$ cat src/rtl/subset_coord_gen.sv
// Streaming subset coordinate generator: latches a centre and half-size, then emits
// size*size FP32 (x,y) points over valid/ready using one shared 5-stage FP32 adder.

module subset_fp32_add (
   input  logic        clock,
   input  logic        reset,
   input  logic        start,
   input  logic [31:0] a,
   input  logic [31:0] b,
   input  logic        sub,
   output logic        done,
   output logic [31:0] result
);
   logic [4:0]  vld;
   logic        b_sign, a_big;
   logic [7:0]  diff;
   logic [26:0] a_m, b_m;
   logic [4:0]  lz;

   logic        s1_sign, s1_eff_sub, s1_byp;
   logic [7:0]  s1_exp;
   logic [26:0] s1_big, s1_small;
   logic [31:0] s1_byp_val;
   logic        s2_sign, s2_byp;
   logic [7:0]  s2_exp;
   logic [27:0] s2_sum;
   logic [31:0] s2_byp_val;
   logic        s3_sign, s3_byp, s3_zero;
   logic [7:0]  s3_exp;
   logic [26:0] s3_m;
   logic [31:0] s3_byp_val;
   logic        s4_sign, s4_byp, s4_zero;
   logic [7:0]  s4_exp;
   logic [22:0] s4_man;
   logic [31:0] s4_byp_val;

   // Operands carry three guard bits below the mantissa; shifted-out bits are truncated.
   always_comb begin
      b_sign = b[31] ^ sub;
      a_big  = a[30:0] >= b[30:0];
      a_m    = {1'b1, a[22:0], 3'b000};
      b_m    = {1'b1, b[22:0], 3'b000};
      diff   = a_big ? (a[30:23] - b[30:23]) : (b[30:23] - a[30:23]);
   end

   // NOTE: every variable written in always_comb is given a default first so no latch is inferred.
   always_comb begin
      lz = '0;
      for (int i = 0; i < 27; i++) begin
         if (s3_m[i]) lz = 5'(26 - i);
      end
   end

   always_ff @(posedge clock) begin
      if (reset) vld <= '0;
      else       vld <= {vld[3:0], start};
   end

   // NOTE: pipeline data registers have no reset; only the valid bits need a defined value.
   always_ff @(posedge clock) begin
      s1_sign    <= a_big ? a[31] : b_sign;
      s1_exp     <= a_big ? a[30:23] : b[30:23];
      s1_big     <= a_big ? a_m : b_m;
      s1_small   <= (a_big ? b_m : a_m) >> diff;
      s1_eff_sub <= a[31] ^ b_sign;
      s1_byp     <= (a[30:23] == 8'd0) || (b[30:23] == 8'd0);
      s1_byp_val <= (a[30:23] == 8'd0) ? {b_sign, b[30:0]} : a;

      s2_sum     <= s1_eff_sub ? ({1'b0, s1_big} - {1'b0, s1_small})
                               : ({1'b0, s1_big} + {1'b0, s1_small});
      s2_sign    <= s1_sign;
      s2_exp     <= s1_exp;
      s2_byp     <= s1_byp;
      s2_byp_val <= s1_byp_val;

      s3_zero    <= (s2_sum == '0);
      s3_m       <= s2_sum[27] ? s2_sum[27:1] : s2_sum[26:0];
      s3_exp     <= s2_sum[27] ? (s2_exp + 8'd1) : s2_exp;
      s3_sign    <= s2_sign;
      s3_byp     <= s2_byp;
      s3_byp_val <= s2_byp_val;

      s4_man     <= 23'((s3_m << lz) >> 3);
      s4_exp     <= s3_exp - {3'b000, lz};
      s4_zero    <= s3_zero;
      s4_sign    <= s3_sign;
      s4_byp     <= s3_byp;
      s4_byp_val <= s3_byp_val;

      result     <= s4_byp ? s4_byp_val : (s4_zero ? 32'd0 : {s4_sign, s4_exp, s4_man});
   end

   assign done = vld[4];
endmodule

module subset_coord_gen #(
   parameter int MAX_SIZE = 41,
   parameter int CNT_W    = 16
) (
   input  logic             clock,
   input  logic             reset,
   input  logic             param_ready,
   input  logic [31:0]      subset_centerpoint_x,
   input  logic [31:0]      subset_centerpoint_y,
   input  logic [CNT_W-1:0] subset_size,
   input  logic [31:0]      half_subset_size,
   input  logic             col_major,
   output logic             coord_valid,
   input  logic             coord_ready,
   output logic [31:0]      coord_x,
   output logic [31:0]      coord_y,
   output logic [CNT_W-1:0] coord_index,
   output logic             coord_last,
   output logic             busy,
   output logic             sub_done,
   output logic             param_err
);
   localparam logic [31:0]      FP_ONE  = 32'h3F80_0000;
   localparam logic [CNT_W-1:0] CNT_ONE = CNT_W'(1);
   localparam logic [CNT_W-1:0] MAX_SZ  = CNT_W'(MAX_SIZE);

   typedef enum logic [2:0] {S_IDLE, S_SUB_X, S_SUB_Y, S_EMIT, S_STEP, S_DONE} state_t;
   state_t state, next;

   logic [31:0]      cx_r, cy_r, half_r, x0_r, y0_r, cur_x, cur_y;
   logic [CNT_W-1:0] size_r, last_idx, index, row, col;
   logic             col_major_r, issued;
   logic             legal, wrap, step_x, is_last;
   logic             fp_start, fp_sub, fp_done;
   logic [31:0]      fp_a, fp_b, fp_res;

   subset_fp32_add u_add (
      .clock  (clock),
      .reset  (reset),
      .start  (fp_start),
      .a      (fp_a),
      .b      (fp_b),
      .sub    (fp_sub),
      .done   (fp_done),
      .result (fp_res)
   );

   assign legal   = (subset_size != '0) && (subset_size <= MAX_SZ);
   assign wrap    = col_major_r ? (row == size_r - CNT_ONE) : (col == size_r - CNT_ONE);
   // The slow axis advances only when the fast axis wraps.
   assign step_x  = col_major_r ? wrap : !wrap;
   assign is_last = (index == last_idx);

   always_comb begin
      next     = state;
      fp_start = 1'b0;
      fp_a     = step_x ? cur_x : cur_y;
      fp_b     = FP_ONE;
      fp_sub   = 1'b0;
      case (state)
         S_IDLE, S_DONE: if (param_ready) next = legal ? S_SUB_X : S_DONE;
         S_SUB_X: begin
            fp_a     = cx_r;
            fp_b     = half_r;
            fp_sub   = 1'b1;
            fp_start = !issued;
            if (fp_done) next = S_SUB_Y;
         end
         S_SUB_Y: begin
            fp_a     = cy_r;
            fp_b     = half_r;
            fp_sub   = 1'b1;
            fp_start = !issued;
            if (fp_done) next = S_EMIT;
         end
         S_EMIT: if (coord_ready) next = is_last ? S_DONE : S_STEP;
         S_STEP: begin
            fp_start = !issued;
            if (fp_done) next = S_EMIT;
         end
         default: next = S_IDLE;
      endcase
   end

   always_ff @(posedge clock) begin
      if (reset) begin
         state       <= S_IDLE;
         cx_r        <= '0;
         cy_r        <= '0;
         half_r      <= '0;
         x0_r        <= '0;
         y0_r        <= '0;
         cur_x       <= '0;
         cur_y       <= '0;
         size_r      <= '0;
         last_idx    <= '0;
         index       <= '0;
         row         <= '0;
         col         <= '0;
         col_major_r <= 1'b0;
         issued      <= 1'b0;
         sub_done    <= 1'b0;
         param_err   <= 1'b0;
      end else begin
         state <= next;
         if (fp_start) issued <= 1'b1;
         if (fp_done)  issued <= 1'b0;
         case (state)
            S_IDLE, S_DONE: if (param_ready) begin
               cx_r        <= subset_centerpoint_x;
               cy_r        <= subset_centerpoint_y;
               half_r      <= half_subset_size;
               size_r      <= subset_size;
               last_idx    <= subset_size * subset_size - CNT_ONE;
               col_major_r <= col_major;
               sub_done    <= !legal;
               param_err   <= !legal;
            end
            S_SUB_X: if (fp_done) begin
               x0_r  <= fp_res;
               cur_x <= fp_res;
            end
            S_SUB_Y: if (fp_done) begin
               y0_r  <= fp_res;
               cur_y <= fp_res;
               index <= '0;
               row   <= '0;
               col   <= '0;
            end
            S_EMIT: if (coord_ready && is_last) sub_done <= 1'b1;
            S_STEP: if (fp_done) begin
               index <= index + CNT_ONE;
               if (step_x) cur_x <= fp_res;
               else        cur_y <= fp_res;
               if (col_major_r) begin
                  if (wrap) begin
                     cur_y <= y0_r;
                     row   <= '0;
                     col   <= col + CNT_ONE;
                  end else begin
                     row <= row + CNT_ONE;
                  end
               end else begin
                  if (wrap) begin
                     cur_x <= x0_r;
                     col   <= '0;
                     row   <= row + CNT_ONE;
                  end else begin
                     col <= col + CNT_ONE;
                  end
               end
            end
            default: ;
         endcase
      end
   end

   assign coord_valid = (state == S_EMIT);
   assign coord_x     = cur_x;
   assign coord_y     = cur_y;
   assign coord_index = index;
   assign coord_last  = coord_valid && is_last;
   assign busy        = (state == S_SUB_X) || (state == S_SUB_Y) ||
                        (state == S_EMIT)  || (state == S_STEP);
endmodule
$ cat config.mk
export PLATFORM = ihp-sg13g2
export DESIGN_NAME = subset_coord_gen
export DESIGN_NICKNAME = d
export VERILOG_FILES = /design/src/rtl/subset_coord_gen.sv
export SDC_FILE = /design/constraint.sdc
export NUM_CORES = 2
export LEC_CHECK = 0
export BUFFER_PORTS_ARGS = -buffer_cell sg13g2_buf_2
export CELL_PAD_IN_SITES_DETAIL_PLACEMENT = 0
export CELL_PAD_IN_SITES_GLOBAL_PLACEMENT = 1
export CORE_MARGIN = 20
export CORE_UTILIZATION = 29
export CTS_CLUSTER_DIAMETER = 120
export CTS_CLUSTER_SIZE = 5
export DETAILED_ROUTE_END_ITERATION = 16
export GPL_TIMING_DRIVEN = 1
export PLACE_DENSITY_LB_ADDON = 0.1
export SETUP_SLACK_MARGIN = 0.15
export SLEW_MARGIN = 20
export SYNTH_ARGS = -nofsm -noshare
export SYNTH_HDL_FRONTEND = slang
export SYNTH_SLANG_ARGS = --single-unit
$ cat constraint.sdc
create_clock -name clock -period 9.9 [get_ports clock]
set_input_delay 0.495 -clock clock [delete_from_list [all_inputs] [get_ports clock]]
set_output_delay 0.495 -clock clock [all_outputs]
set_load 0.05 [all_outputs]
==> key figures <==
Run status
  • Status: finished, violations left
  • Failing checks: max-fanout violations

Critical path
  • Setup crit end kind: register
  • Depth of the most critical reg-to-reg path: 27
  • Crit Path Max Fanout: 8
  • RR Startpoint: col_major_r
  • Worst setup path class: reg2reg
  • CP startpoint kind: register
  • Crit path max-delay family: buffers and inverters
  • Most common cell on crit path: buf_1
  • R2R Setup Slk: 3.77 ns
  • CP arrival: 6.42 ns
  • WP data required: 10.19 ns
  • Reg-to-Reg End: u_add.s1_small[2]
  • Buf/Inv on CP: 8
  • CP peak stage delay: 0.48 ns
  • Slowest cell on crit path: xnor2_1

Placed design
  • Routability cong.: 0.5362
  • Post-DP HPWL: 159,400 um
  • Cell count after placement: 5,373
  • Port bufs: 201

Yosys
  • Netlist cell types: 43
  • Largest family of logic cells by synthesized area: simple AND/OR/NAND/NOR gates
  • Post-Synthesis Cells: 4,749
  • Simple-gate share of the synthesized area: 19.85%
  • Leading area contributor after synthesis: dfrbpq_1
  • Register bit count reported by yosys: 646
  • Syn_area_per_cell: 15.27 um^2
  • Share of the synthesized area in the top cell type: 43.65%
  • Mux share of post-synthesis cell area: 7.107%
  • Most instantiated cells after synthesis: dfrbpq_1 (646), nand2_1 (637), buf_1 (460)
  • Prevailing post-synth register cell: dfrbpq_1
  • Count leader, synth: dfrbpq_1
  • XOR/XNOR share of the synthesized area: 6.406%
  • Post-synthesis cell area: 0.07252 mm^2
  • Sequential fraction of the synthesis area: 43.65%
  • Ranking of synthesized cells by area: dfrbpq_1 (44%), nand2_1 (6.4%), mux2_1 (5.8%)
  • Compound-Gate Fraction of Synth Area: 14.21%
  • Yosys warns: 1

Die
  • Starting density of the core: 29.31%
  • Total core area: 0.2474 mm^2
  • Die area: 0.2917 mm^2
  • Num ports: 202
  • Row count: 131
  • Chip height: 540.1 um
  • Tapcell count: 0
  • Width of the chip: 540.1 um

Global route
  • GRT Total Usage: 8.426%
  • Initial antenna violation count: 3
  • Grt ovf: 0
  • Vias in the first global route: 35.14k
  • Largest net degree at the start of global routing: 17
  • First-pass GRT wire length: 277,700 um

Power
  • Switching Power: 0.002495 W
  • Pint: 0.007684 W
  • Total power: 0.01019 W
  • Leakage Power: 10,560 nW
  • Sw Ratio: 24.49%
  • Logic gate share of total power: 20.9%
  • Reg power frac: 41.8%
  • Pwr/cell area: 120.0 mW/mm^2
  • Clk pwr share: 37.3%
  • Peak VDD IR: 0.001931 V

STA
  • RSZ-0062 raised after global routing: no
  • Hold Vio Cnt, Final: 0
  • Final Max Slew Viols: 0
  • Slew headroom: 67.38%
  • Clk_skew: 0.02261 ns
  • Hold WS: 0.1845 ns
  • Worst-margin pin slew: 0.8178 ns
  • Max-fanout violation count: 1
  • Final Cycle Share: 61.95%
  • Post-layout minimum cycle time: 6.133 ns
  • FMAX: 163.0 MHz
  • Endpoints failing setup: 0
  • Total negative slack: 0 ns

Final layout
  • P&R area growth vs syn: 17.09%
  • NumNets Final: 5,673
  • Final cell count without fillers: 5,566
  • Final-layout fill cell count: 16.24k
  • Share of cells above drive strength 1: 7.746%
  • Final core utilization: 34.32%

Clock tree
  • # hold bufs at CTS: 0
  • Worst-Skew Late Latency: 0.43 ns
  • CTS sink cnt: 646
  • Max H-tree Level: 5
  • PostCTS Resize Cnt: 0
  • CTS tree: done
  • Clk root buf: buf_16
  • CTS buffer count: 181
  • Post-CTS Setup Inserts: 0
  • CTS clk-pin slew, worst paths: 0.02 ns
  • Largest buffer count on any clock path: 4

Routing
  • Wire length on Metal4: 1966 um
  • DRT Metal2 WL: 90,070 um
  • Final ANT Viol Nets: 0
  • DRT iter0 DRCs: 1,311
  • DRT Wirelength: 193,600 um
  • Via count: 32.83k
  • DR WL/cell: 34.78 um
  • Vias per inst: 5.898
  • Metal3 WL: 101,500 um
  • Drt pass-1 iters: 5
  • DR DRC count: 0

Hold path
  • Hold Startpoint: u_add.s3_byp_val[18]
  • Hold path depth: 0
  • Hold endpoint: u_add.s4_byp_val[18]
  • HP Class: reg2reg

Run
  • Max Cap Violations: 0
[cells by family (layout without fill, tap and decap cells)]
| group | after synthesis | count (layout) |
|---|---|---|
| AO/OA/AOI/OAI | 1022 | 1022 |
| other | 1 | 648 |
| buffers and inverters | 790 | 960 |
| AND/OR/NAND/NOR | 1707 | 1707 |
| flip-flops | 646 | 646 |
| multiplexers | 263 | 263 |
| XOR/XNOR | 320 | 320 |
[power groups by stage]
stage | Clock [W] | Combinational [W] | Sequential, W
5_1_grt | 0.00396 | 0.00242 | 0.00430
3_3_place_gp | 0 | 0.00217 | 0.00429
3_5_place_dp | 0 | 0.00217 | 0.00429
6_report | 0.00380 | 0.00213 | 0.00426
2_1_floorplan | 0 | 0.00175 | 0.00415
4_1_cts | 0.00383 | 0.00218 | 0.00427
[routing by layer]
layer | global-route usage (%) | part of all wire [%] | vias to the layer above
Metal4 | 0 | 1.0 | 7
Metal3 | 16.21 | 52 | 334
Metal2 | 17.51 | 47 | 15010
Metal1 | - | - | 17480
Metal5 | 0 | 0.023 | -
[through the flow]
stage / instance area, um^2 / setup WS [ns]
6_report: 84910 / 3.767
5_1_grt: 84900 / 3.269
4_1_cts: 84900 / 3.782
3_5_place_dp: 76420 / 3.790
3_3_place_gp: 76420 / 3.981
2_1_floorplan: 77200 / 6.250
[sequential cells by signal (all words and copies together), names as in the netlist, 23 cells and up]
register          flops
u_add.s4_man         23
u_add.s2_byp_val     32
x0_r                 32
coord_y              32
u_add.s2_sum         28
u_add.s1_big         23
u_add.s4_byp_val     32
u_add.result         32
u_add.s3_byp_val     32
u_add.s1_byp_val     32
y0_r                 32
cy_r                 32
u_add.s1_small       27
cx_r                 32
u_add.s3_m           27
half_r               32
coord_x              32
[area by class of cell]
type | instances | area (um^2) | area share, %
clock buffers | 188 | 8462 | 9.966
flip-flops and latches | 646 | 31650 | 37.27
clock inverters | 3 | 19.96 | 0.02351
diodes | 2 | 10.89 | 0.01282
tie cells | 646 | 4688 | 5.522
inverters | 203 | 1110 | 1.308
multi-input cells | 3312 | 34500 | 40.63
repair buffers | 566 | 4473 | 5.267
[cell usage in the layout, fill, tap and decap left out, drive strengths merged]
cell,count
nor3,124
and4,13
xnor2,224
nor4,70
mux4,18
dfrbpq,646
o21ai,298
nor2b,65
nand3,76
a21o,53
nand3b,26
a22oi,194
or3,13
nand2,639
nand2b,104
xor2,96
inv,206
and3,18
or2,72
and2,109
mux2,245
nor2,334
antennanp,2
buf,754
nand4,31
a221oi,87
a21oi,390
or4,13
tiehi,646
[worst max path at each step]
| stage | start | endpoint | slack [ns] | depth (start not counted) |
|---|---|---|---|---|
| finish | col_major_r | u_add.s1_small[2] | 3.77 | 27 |
| global placement | col_major_r | u_add.s1_small[2] | 3.98 | 27 |
| detailed placement | col_major_r | u_add.s1_small[2] | 3.79 | 27 |
| CTS | col_major_r | u_add.s1_small[2] | 3.78 | 27 |
| floorplan | size_r[0] | u_add.s1_small[0] | 6.25 | 26 |
| global route | col_major_r | u_add.s1_small[2] | 3.27 | 27 |
No activity file was read; power rests on OpenSTA's default activity.
